$ cat config.mk
export PLATFORM = ihp-sg13g2
export DESIGN_NAME = fifo_rd_packer
export DESIGN_NICKNAME = d
export VERILOG_FILES = /design/src/rtl/fifo_rd_packer.sv
export SDC_FILE = /design/constraint.sdc
export NUM_CORES = 1
export LEC_CHECK = 0
export BUFFER_PORTS_ARGS = -buffer_cell sg13g2_buf_2
export CORE_MARGIN = 22
export CORE_UTILIZATION = 30
export CTS_BUF_LIST = sg13g2_buf_16
export DETAILED_ROUTE_END_ITERATION = 12
export GPL_TIMING_DRIVEN = 0
export SYNTH_ARGS = -nofsm -noshare
export SYNTH_HDL_FRONTEND = slang
export SYNTH_SLANG_ARGS = --single-unit
export TNS_END_PERCENT = 10
$ cat constraint.sdc
create_clock -name rclk -period 2 [get_ports rclk]
set_input_delay 0.2 -clock rclk [delete_from_list [all_inputs] [get_ports rclk]]
set_output_delay 0.2 -clock rclk [all_outputs]
set_load 0.02 [all_outputs]
$ cat src/rtl/fifo_rd_packer.sv
// fifo_rd_packer
//
// Packs bytes from the read side of a first-word fall-through FIFO into
// 32-bit little-endian words. A partially filled word is flushed downstream
// once the FIFO has stayed empty for TIMEOUT consecutive cycles. TIMEOUT=0
// disables the flush, and partial bytes are then held until the word fills.
//
// Ports
//   rclk       read-domain clock, rising edge
//   rrst_n     asynchronous active-low reset
//   rempty     FIFO empty flag
//   rdata      FIFO head byte, valid whenever rempty=0
//   rinc       FIFO pop strobe; the head byte is consumed at the edge where rinc=1
//   out_data   packed word; lanes not yet written read 0
//   out_keep   byte-lane valid mask, bit i covers out_data[8i+7:8i]
//   out_valid  word available
//   out_ready  downstream accepts the word
module fifo_rd_packer #(
    parameter int TIMEOUT = 16
) (
    input  logic        rclk,
    input  logic        rrst_n,
    input  logic        rempty,
    input  logic [7:0]  rdata,
    output logic        rinc,
    output logic [31:0] out_data,
    output logic [3:0]  out_keep,
    output logic        out_valid,
    input  logic        out_ready
);

    typedef enum logic {
        FILL = 1'b0,
        HOLD = 1'b1
    } state_e;

    localparam bit         FLUSH_EN  = (TIMEOUT != 0);
    localparam logic [7:0] IDLE_LAST = (TIMEOUT == 0) ? 8'd0 : 8'(TIMEOUT - 1);

    state_e      state_q, state_d;
    logic [1:0]  byte_cnt_q, byte_cnt_d;
    logic [7:0]  idle_cnt_q, idle_cnt_d;
    logic [31:0] data_q, data_d;
    logic [3:0]  keep_q, keep_d;
    logic        pop;
    logic        flush;

    // A pop only happens while collecting and the FIFO has a byte. Gating
    // with rrst_n keeps the FIFO from being popped while we are held in reset.
    assign pop = (state_q == FILL) && !rempty && rrst_n;

    // Flush fires on the TIMEOUT-th consecutive empty cycle after the last
    // pop: idle_cnt counts the earlier empty edges, so it reads TIMEOUT-1 here.
    assign flush = FLUSH_EN && (state_q == FILL) && (byte_cnt_q != 2'd0)
                   && rempty && (idle_cnt_q == IDLE_LAST);

    assign rinc      = pop;
    assign out_valid = (state_q == HOLD);
    assign out_data  = data_q;
    assign out_keep  = keep_q;

    // Next-state logic. In FILL each pop drops the byte into the lane chosen
    // by byte_cnt; the fourth pop (or a timeout with a partial word) moves to
    // HOLD. HOLD freezes the word until the downstream accepts it, after which
    // the word register is cleared so unwritten lanes read 0 next time.
    always_comb begin
        state_d    = state_q;
        byte_cnt_d = byte_cnt_q;
        idle_cnt_d = idle_cnt_q;
        data_d     = data_q;
        keep_d     = keep_q;

        unique case (state_q)
            FILL: begin
                if (pop) begin
                    data_d[{byte_cnt_q, 3'b000} +: 8] = rdata;
                    keep_d[byte_cnt_q]                = 1'b1;
                    idle_cnt_d                        = 8'd0;
                    byte_cnt_d                        = byte_cnt_q + 2'd1;
                    if (byte_cnt_q == 2'd3) begin
                        state_d = HOLD;
                    end
                end else if (byte_cnt_q == 2'd0) begin
                    idle_cnt_d = 8'd0;
                end else if (flush) begin
                    state_d    = HOLD;
                    byte_cnt_d = 2'd0;
                    idle_cnt_d = 8'd0;
                end else begin
                    idle_cnt_d = idle_cnt_q + 8'd1;
                end
            end
            HOLD: begin
                idle_cnt_d = 8'd0;
                if (out_ready) begin
                    state_d = FILL;
                    data_d  = 32'd0;
                    keep_d  = 4'd0;
                end
            end
            default: begin
                state_d = FILL;
            end
        endcase
    end

    // State registers. Reset discards any partial or pending word.
    always_ff @(posedge rclk or negedge rrst_n) begin
        if (!rrst_n) begin
            state_q    <= FILL;
            byte_cnt_q <= 2'd0;
            idle_cnt_q <= 8'd0;
            data_q     <= 32'd0;
            keep_q     <= 4'd0;
        end else begin
            state_q    <= state_d;
            byte_cnt_q <= byte_cnt_d;
            idle_cnt_q <= idle_cnt_d;
            data_q     <= data_d;
            keep_q     <= keep_d;
        end
    end

endmodule

# After elaboration in Yosys (flattened, before gate mapping)
# Cells that the tools add are included.
# W data, S select, Z words.
[op_classes] shifts=2 muxes=22 order_cmp=2 bitwise=2 eq_ne=5 add_sub_neg=3 n_reduce_logical=12
[op_table] operator="$mux W32" n=2
[op_table] operator="$pmux W32 S2" n=1
[op_table] operator="$bwmux W32" n=1
[op_table] operator="$shift A8 B7 Y32 const A" n=1
[op_table] operator="$shiftx A8 B7 Y32" n=1
[op_table] operator="$mux W8" n=3
[op_table] operator="$pmux W8 S2" n=1
[op_table] operator="$add A8 B1 Y8 const B" n=1
[op_table] operator="$eq A8 B4 Y1 const B" n=1
[op_table] operator="$mux W4" n=2
[op_table] operator="$pmux W4 S2" n=1
[op_table] operator="$neg A5 Y7" n=1
[op_table] operator="$logic_and A1 B1 Y1" n=6
[op_table] operator="$mux W1" n=6
[op_table] operator="$mux W2" n=3
[op_table] operator="$ne A2 B2 Y1 const B" n=3
[op_table] operator="$or A4 B4 Y4" n=1
[op_table] operator="$reduce_bool A2 Y1" n=2
[op_table] operator="$lt A2 B3 Y1 const B" n=1
[op_table] operator="$reduce_and A3 Y1" n=1
[op_table] operator="$add A2 B1 Y2 const B" n=1
[op_table] operator="$demux W1 S2" n=1
[op_table] operator="$eq A2 B2 Y1 const B" n=1
[op_table] operator="$ge A2 B1 Y1 const B" n=1
[op_table] operator="other kinds (5)" n=5
[word_totals] wordCells=53 output_inout_bits=38 in_bits=12 register_bits=47

# Depth between registers and ports, before layout
# Gate-level depths: netlist of the first run.
[depth] ltp_word=8 depth_mapped=6 ltp_nobuf=4

# Least setup slack after synthesis of the first run
# Ideal clock, no wire load.
[synth_path] path_kind="register to register" startpoint="register state_q, in the netlist out_valid" endpoint="register data_q[30], in the netlist out_data[30]" arrival_time_ps=923 setup_ps=127 required_time_ps=1873 synth_period_minus_slack_ps=1050 n_path_buf=2 stages_incl_launch_ff=6 setup_slack_ps=950 path_cell_list="dfrbpq_1 buf_2 nor4_2 buf_8 nand2_2 o21ai_1"
[synth_between] elab_chain_cells=5 word_cells_on_any_way=7 classes_between="eq/ne (2); mux (1); bitwise (1); reduce/logical (3)"
[synth_lines] element="start, declared" line="40" text="state_e state_q, state_d;"
[synth_lines] element="start signal, assigned" line="116" text="state_q <= state_d;"
[synth_lines] element="$not A1 Y1 (no source line)"
[synth_lines] element="$logic_and A1 B1 Y1 (2 in a row)" line="50" text="assign pop = (state_q == FILL) && !rempty && rrst_n;"
[synth_lines] element="$ne A2 B2 Y1 (no source line)"
[synth_lines] element="$reduce_and A2 Y1 (no source line)"
[synth_lines] element="end signal, assigned" line="119" text="data_q <= data_d;"
[synth_lines] element="end, declared" line="43" text="logic [31:0] data_q, data_d;"
# Parallel ways exist; a longest one is shown, timed or not.
# A chain may end at the register's enable or synchronous reset.

# Worst setup path after layout of the first run
[layout_path] startpoint="input rrst_n" endpoint="register data_q[6], in the netlist out_data[6]"
[layout_between] elab_chain_cells=3
[layout_lines] element="start, declared" line="22" text="input logic rrst_n,"
[layout_lines] element="$logic_and A1 B1 Y1" line="50"
[layout_lines] element="$ne A2 B2 Y1 (no source line)"
[layout_lines] element="$reduce_and A2 Y1 (no source line)"
# Every way passes these cells.

==> flow_summary.yaml, run 1 <==
run_status:
  status: "finished clean"
setup_path:
  ff2ff_setup_slack_ns: 0.51
  crit_required_ns: 2.04
  critical_path.max_fanout: 8
  slowest_delay_ns: 0.37
  worstPathCellList: "buf_2 -> buf_1 -> buf_1 -> nand2b_1 -> buf_4 -> nor4_2 -> buf_8 -> buf_1 -> nand2_1 -> o21ai_1"
  crit_arrival_ns: 1.68
  cp_slowest_cell: "nor4_2"
  crit_top_cell: "buf_1"
  reg2reg_from: "out_valid"
  crit_type: "in2reg"
  reg2regPathDepth: 7
  r2r_end: "out_data[6]"
  critPathCaptureType: "flop"
  cp-start-kind: "primary input"
power_and_ir_drop:
  power.density_nw_per_um2: 784.8
  p_int_mw: 2.784
  switching_share_pct: 25.12
  power.total_mw: 3.719
  p_switching_mw: 0.9342
  p_comb_share_pct: 23.0
  p_leak_nw: 495.2
  pwr-share-clk_pct: 25.3
  irDropWorstVdd_mv: 9.087
  seq_power_share_pct: 51.7
flow_run:
  max_cap_viol_count: 0
floorplan:
  taps: 0
  start_util_pct: 30.66
  die-area_um2: 24240
  core_region_area_um2: 12210
  die_h_um: 155.7
  die_x_um: 155.7
  fp-row-count: 29
  boundaryPins: 50
grt:
  grt_use_total_pct: 4.849
  grt_util_metal2_pct: 11.36
  metal3_usage_pct: 8.268
  grt_pass1_vias: 1818
  overflow: 0
  antenna_found_initial: 0
  top_usage_layer: "Metal2"
  grt_max_degree: 9
  use_metal4_pct: 0.1338
  grt_pass1_wl_um: 12360
synth:
  synth_top_area_share_pct: 61.51
  ys_ff_latch: 47
  avgSynthCellArea_um2: 18.00
  synth.most_common_cell: "nand2_1"
  netlist_instances: 208
  synthesis.area_um2: 3743
  synthFlopType: "dfrbpq_1"
  ys_top_cells_by_count: "nand2_1 (67), dfrbpq_1 (47), o21ai_1 (39), nor2_1 (10), inv_1 (6)"
  yosysSeqAreaShare_pct: 61.51
  yosys.area.top_type: "dfrbpq_1"
  synth_cell_types: 24
  ys.warnings.count: 1
  synth.net_count: 220
  synth_area_leaders: "dfrbpq_1 (62%), nand2_1 (13%), o21ai_1 (9.5%), nor2_1 (1.9%), xor2_1 (1.9%)"
cells_and_area:
  antenna_cells: 0
  layout-drive-gt1-share_pct: 24.48
  fillers: 778
  multi_input_area_um2: 1276
  final_cells: 286
  seq_area_um2: 2302
  syn2layout_area_growth_pct: 26.61
  nets: 299
  design_area_um2: 4739
timing:
  drv_fanout: 0
  whs_ns: 0.2246
  clock_skew_ns: 0.002143
  min_period_ns: 1.641
  min_period_over_period_pct: 82.05
  grt_setup_unrepaired: "no"
  hold_viol_final: 0
  drv_slew: 0
  setup_viol: 0
  finalSetupTns_ns: 0
  relSlewSlack_pct: 81.52
  max_freq_ghz: 0.6094
  tightestPinTransition_ns: 0.4633
route:
  drt-pass1-iter-count: 4
  wirelength_um: 8237
  ant_nets: 0
  drc_errors: 0
  routedWlPerCell_um: 28.80
  vias_per_cell: 5.818
  drt_iter0_drc: 94
  vias: 1664
placement:
  gp_congestion: 0.5019
  numPortBuffers: 49
  dp_cells: 276
  dpl.hpwl_um: 6319
  placed_area_um2: 4326
clocking:
  cts_resized: 0
  holdBufCountCts: 0
  root_buffer: "buf_16"
  numClockSinks: 47
  htree_levels: 3
  clockBufferDepth: 2
  cts.reportedPaths.clkPinSlew_ns: 0.02
  numCtsBuffers: 9
  clock_latency_ns: 0.16
  cts_tree: "done"
  post-cts-setup-buffer-count: 0
min_path:
  whs_endpoint: "out_data[31]"
  hp-class: "in2reg"
  hold_start: "rdata[7]"
  hold_path_depth: 3
-- stage by stage --
stage,setup slack [ns],utilization [%]
5_1_grt,0.2111,38.82
3_5_place_dp,0.1483,35.43
3_3_place_gp,0.1628,34.30
6_report,0.3591,38.82
4_1_cts,0.3320,38.82
2_1_floorplan,0.9497,-
-- cell families (layout without fill, tap and decap cells) --
group | after synthesis | count (layout) | synth area share, %
buffers and inverters | 16 | 94 | 4.411
XOR/XNOR | 7 | 7 | 2.714
flip-flops | 47 | 47 | 61.51
AND/OR/NAND/NOR | 98 | 98 | 21.67
AO/OA/AOI/OAI | 40 | 40 | 9.695
-- flip-flops by register name (all words and copies together) (netlist names) --
signal      flops
out_data       32
out_keep        4
byte_cnt_q      2
idle_cnt_q      8
out_valid       1
-- cell type report --
type	instances	share of cell area (%)
multi-input cells	145	26.91
clock buffers	9	8.614
plain buffers	10	2.795
inverters	6	0.6891
clock inverters	1	0.1149
flip-flops and latches	47	48.58
repair buffers	68	12.29
-- worst max-delay path by stage --
stage	start	end	slack, ns	cells past startpoint
5_1_grt	rrst_n	out_data[23]	0.21	10
4_1_cts	rrst_n	out_data[23]	0.33	10
3_3_place_gp	rrst_n	out_data[30]	0.16	7
2_1_floorplan	out_valid	out_data[30]	0.95	5
6_report	rrst_n	out_data[6]	0.36	10
3_5_place_dp	rrst_n	out_data[6]	0.15	10
-- cell usage in the layout, fill, tap and decap left out, drive strengths merged --
master   n
buf     87
xnor2    2
nand4    1
nor4     4
and4     1
nor2b    1
xor2     5
or3      1
nand2b   4
o21ai   39
nor3     3
and2     1
dfrbpq  47
nor2    10
nand3    3
nand2   69
a21oi    1
inv      7
-- critical path: cells and delay by family --
kind	cells	cell delay, ns
buffers and inverters	6	0.87
AND/OR/NAND/NOR	3	0.56
AO/OA/AOI/OAI	1	0.04
-- power by group through the flow --
stage	Clock (mW)	Combinational, mW	Sequential, mW
detailed placement	0	0.879	1.94
finish	0.941	0.855	1.92
floorplan	0	0.289	2.10
global placement	0	0.851	1.93
CTS	0.952	0.884	1.93
global route	0.984	0.949	1.95
-- per-layer routing --
metal	wire length (um)	vias up
Metal1	-	878
Metal2	4197	770
Metal3	3839	16
Metal4	200	0
Metal5	0	-
Power figures use the tool's default switching activity.
==> run 2, diff against run 1 <==
Clock period 2 ns to 1.55 ns, I/O delays scaled along.
==> run 2 against run 1 <==
Against the previous run: global-route usage is the same; sequential share of layout area fell by 0.42 points; largest cell class unchanged; non-clock buffer count grew 5; sequential power increased by 29%; via count increased by 0.60%; worst setup slack got worse by 0.22 ns; largest power group unchanged; clock skew hardly changed; critical path depth is 1 higher; hold slack worse by 0.045 ns; sequential cell count unchanged.
==> flow_summary.yaml, run 2 (synthesis gave the netlist of run 1 again) <==
timing:
  drv_fanout: 0
  tightestPinTransition_ns: 0.2693
  setup_viol: 0
  relSlewSlack_pct: 89.26
  min_period_over_period_pct: 90.98
  drv_slew: 0
  max_freq_ghz: 0.7091
  min_period_ns: 1.410
  clock_skew_ns: 0.001964
  grt_setup_unrepaired: "no"
  hold_viol_final: 0
  finalSetupTns_ns: 0
power_and_ir_drop:
  power.total_mw: 4.807
  irDropWorstVdd_mv: 13.99
  p_leak_nw: 492.0
  power.density_nw_per_um2: 1005
cells_and_area:
  syn2layout_area_growth_pct: 27.73
  antenna_cells: 0
  nets: 304
  layout_commonest_cell: "nand2_1"
  fillers: 779
  largest_reg_flops: 32
  seq_area_um2: 2302
  mostFrequentLayoutCells: "nand2_1 (67), buf_2 (54), dfrbpq_1 (47), o21ai_1 (39), buf_1 (25)"
  layout-drive-gt1-share_pct: 25.09
  utilization_pct: 39.16
  final_cells: 291
  multi_input_area_um2: 1276
grt:
  grt_pass1_vias: 1831
  grt_max_degree: 9
  overflow: 0
  antenna_found_initial: 0
  grt_pass1_wl_um: 12380
  grt_use_total_pct: 4.849
route:
  vias_per_cell: 5.753
  vias: 1674
  drc_errors: 0
  routedWlPerCell_um: 28.40
  ant_nets: 0
  wl_metal4_um: 137
  dr_wl_metal3_um: 3870
  metal2_length_um: 4257
  drt_iter0_drc: 93
  wirelength_um: 8265
  drt-pass1-iter-count: 4
placement:
  dpl.hpwl_um: 6319
  numPortBuffers: 49
  gp_congestion: 0.5019
  dp_cells: 276
setup_path:
  crit_arrival_ns: 1.44
  critical_path.max_fanout: 8
  crit_type: "in2reg"
  cp-start-kind: "primary input"
  reg2reg_from: "out_valid"
  crit_required_ns: 1.58
  crit_start: "rrst_n"
  critPathCaptureType: "flop"
clocking:
  cts.reportedPaths.clkPinSlew_ns: 0.02
  numClockSinks: 47
  clockBufferDepth: 2
  clock_latency_ns: 0.16
  cts_tree: "done"
  htree_levels: 3
  root_buffer: "buf_16"
  numCtsBuffers: 9
min_path:
  hp-class: "in2reg"
  hold_start: "rdata[7]"
floorplan:
  die_h_um: 155.7
  boundaryPins: 50
  taps: 0
  die_x_um: 155.7
  die-area_um2: 24240
  core_region_area_um2: 12210
  fp-row-count: 29
  start_util_pct: 30.66
flow_run:
  max_cap_viol_count: 0
run_status:
  status: "finished clean"
-- run 2: cell types whose count changed in the layout (fill, tap and decap cells not counted), sizes merged --
cell,change
buf,+5
-- run 2: path summary, 6_finish.rpt --
kind | to | slack (ns) | cells after the start
max | out_data[31] | 0.14 | 11
min | out_data[31] | 0.18 | 3
max reg2reg | out_data[31] | 0.16 | 8
min reg2reg | out_data[7] | 0.29 | 2
max in group asynchronous | out_data[12] | 0.93 | 3
min in group asynchronous | out_keep[3] | 0.29 | 2
-- run 2: report_power, final --
group	internal (mW)	total, mW	switching [mW]
clock	0.845	1.21	0.368
sequential	2.31	2.48	0.168
combinational	0.439	1.11	0.672
-- run 2: what timing repair did --
item	CTS	global route
setup buffers	1	4
pin swaps	1	1
setup endpoints to repair	19	12
hold buffers	0	0
resized for setup	1	1
endpoints found under the hold margin	0	0
-- run 2: area by class of cell --
| type | count | area share (%) |
|---|---|---|
| clock inverters | 1 | 0.1139 |
| clock buffers | 9 | 8.539 |
| repair buffers | 73 | 13.06 |
| flip-flops and latches | 47 | 48.16 |
| plain buffers | 10 | 2.770 |
| multi-input cells | 145 | 26.68 |
| inverters | 6 | 0.6831 |
-- run 2: metrics by stage --
stage	area, um2	setup WS, ns	hold WS [ns]
6_report	4781	0.1398	0.1797
4_1_cts	4748	0.02766	0.1549
3_3_place_gp	4188	-0.2422	0.2801
3_5_place_dp	4326	-0.2567	0.2840
5_1_grt	4781	0.04678	0.1709
2_1_floorplan	3743	0.4997	0.2437
-- run 2: per-layer routing --
layer   GRT usage (%)  vias up  share of wire, %
Metal5              0        -                 0
Metal4         0.1338        0               1.7
Metal3          8.311       16                47
Metal2          11.30      770                52
Metal1              -      888                 -
-- run 2: critical path: stages --
cell,delay (ns)
buf_2,0.07
buf_1,0.11
buf_2,0.17
nand2b_1,0.08
buf_4,0.10
nor4_2,0.15
buf_2,0.20
buf_8,0.11
buf_1,0.18
nand2_2,0.08
o21ai_1,0.04
==> run 3, diff against run 2 <==
Settings changed: CTS_BUF_LIST sg13g2_buf_16 to not set.
==> run 3 against run 2 <==
Against the previous run: register-to-register slack improved by 0.02 ns; non-clock buffer count unchanged; global-route usage decreased by 0.095 points; final area decreased by 5.8%.
==> flow_summary.yaml, run 3 (synthesis gave the netlist of run 1 again) <==
cells_and_area:
  nets: 304
  layout_commonest_cell: "nand2_1"
  mostFrequentLayoutCells: "nand2_1 (67), buf_2 (53), dfrbpq_1 (47), o21ai_1 (39), buf_1 (26)"
  largest_reg_flops: 32
  seq_area_um2: 2302
  multi_input_area_um2: 1276
  syn2layout_area_growth_pct: 20.26
  final_cells: 291
  layout-drive-gt1-share_pct: 24.74
  fillers: 802
  antenna_cells: 0
  utilization_pct: 36.88
  design_area_um2: 4502
setup_path:
  crit_type: "in2reg"
  crit_top_cell: "buf_1"
  cp_slowest_cell: "buf_1"
  crit_required_ns: 1.65
  slowest_delay_ns: 0.23
  worstPathCellList: "buf_2 -> buf_1 -> buf_1 -> nand2b_1 -> buf_4 -> nor4_2 -> buf_2 -> buf_8 -> buf_1 -> nand2_2 -> o21ai_1"
  reg2reg_from: "out_valid"
  r2r_end: "out_data[31]"
  ff2ff_setup_slack_ns: 0.18
  crit_start: "rrst_n"
  reg2regPathDepth: 8
  critPathCaptureType: "flop"
  cp-start-kind: "primary input"
  critical_path.max_fanout: 8
  crit_arrival_ns: 1.51
  path_buf_inv: 7
  cp_top_family: "buffers and inverters"
route:
  drt_iter0_drc: 75
  vias: 1674
  routedWlPerCell_um: 28.24
  vias_per_cell: 5.753
  ant_nets: 0
  drc_errors: 0
  drt-pass1-iter-count: 4
  wirelength_um: 8217
clocking:
  clockBufferDepth: 2
  numClockSinks: 47
  numCtsBuffers: 9
  cts.reportedPaths.clkPinSlew_ns: 0.04
  holdBufCountCts: 0
  htree_levels: 3
  cts_tree: "done"
  root_buffer: "buf_4"
  clock_latency_ns: 0.23
timing:
  hold_viol_final: 0
  min_period_ns: 1.403
  drv_slew: 0
  max_freq_ghz: 0.7127
  whs_ns: 0.1069
  drv_fanout: 0
  setup_viol: 0
  clock_skew_ns: 0.006443
  tightestPinTransition_ns: 0.2735
  grt_setup_unrepaired: "no"
  min_period_over_period_pct: 90.52
  relSlewSlack_pct: 89.09
floorplan:
  taps: 0
  fp-row-count: 29
  die_x_um: 155.7
  start_util_pct: 30.66
  die_h_um: 155.7
  die-area_um2: 24240
  boundaryPins: 50
  core_region_area_um2: 12210
grt:
  grt_use_total_pct: 4.754
  antenna_found_initial: 0
  grt_pass1_wl_um: 12300
  grt_max_degree: 9
  overflow: 0
  grt_pass1_vias: 1813
placement:
  placed_area_um2: 4326
  gp_congestion: 0.5019
  dpl.hpwl_um: 6319
  dp_cells: 276
  numPortBuffers: 49
min_path:
  whs_endpoint: "out_data[31]"
  hold_start: "rdata[7]"
  hp-class: "in2reg"
  hold_path_depth: 3
power_and_ir_drop:
  switching_share_pct: 27.16
  irDropWorstVdd_mv: 11.68
  p_leak_nw: 500.3
  power.density_nw_per_um2: 902.1
  seq_power_share_pct: 60.8
  pwr-share-clk_pct: 11.9
  power.total_mw: 4.061
  p_switching_mw: 1.103
  p_comb_share_pct: 27.3
  p_int_mw: 2.957
run_status:
  status: "finished clean"
flow_run:
  max_cap_viol_count: 0
run 3: cell types whose count changed in the layout (fill, tap and decap cells not counted):
cell	change
buf_4	+9
buf_2	-1
buf_1	+1
buf_16	-9
run 3: routing by layer:
metal,wire length [um],GRT usage [%],share of wire (%),vias up
Metal5,0,0,0,-
Metal4,144,0,1.8,0
Metal3,3828,7.875,47,19
Metal2,4244,11.57,52,763
Metal1,-,-,-,892
run 3: power by group through the flow:
stage / Clock [mW] / Combinational [mW] / Sequential, mW
2_1_floorplan: 0 / 0.373 / 2.72
3_3_place_gp: 0 / 1.10 / 2.48
3_5_place_dp: 0 / 1.13 / 2.50
4_1_cts: 0.488 / 1.14 / 2.48
5_1_grt: 0.528 / 1.23 / 2.51
6_report: 0.482 / 1.11 / 2.47
run 3: worst max-delay path by stage:
stage	end	slack (ns)	cells after the start
after floorplan	out_data[30]	0.50	5
after global placement	out_data[30]	-0.24	7
after detailed placement	out_data[6]	-0.26	10
after CTS	out_data[23]	-0.008	10
after global routing	out_data[31]	0.02	11
final	out_data[31]	0.15	11
run 3: stage by stage:
stage,setup TNS (ns),worst slack [ns]
final,0,0.1469
after global routing,0,0.01794
after CTS,-0.007986,-0.007986
after detailed placement,-4.650,-0.2567
after global placement,-5.787,-0.2422
after floorplan,0,0.4997
run 3: tightest hold or removal path, stage by stage:
cell and delay [ns]:
buf_2 0.08, nand2_2 0.03, o21ai_1 0.04
run 3: area by class of cell:
| type | count | share of cell area (%) |
|---|---|---|
| buffer | 10 | 2.942 |
| inverter | 6 | 0.7255 |
| clock inverter | 1 | 0.1209 |
| clock buffer | 9 | 2.902 |
| timing repair buffer | 73 | 13.83 |
| multi-input combinational | 145 | 28.34 |
| sequential | 47 | 51.15 |
run 3: repair_timing:
action / 4_1_cts / 5_1_grt
setup buffers: 1 / 4
setup endpoints to repair: 3 / 13
pin swaps: 1 / 1
gates cloned: 0 / 0
endpoints found under the hold margin: 0 / 0
resized for setup: 0 / 1
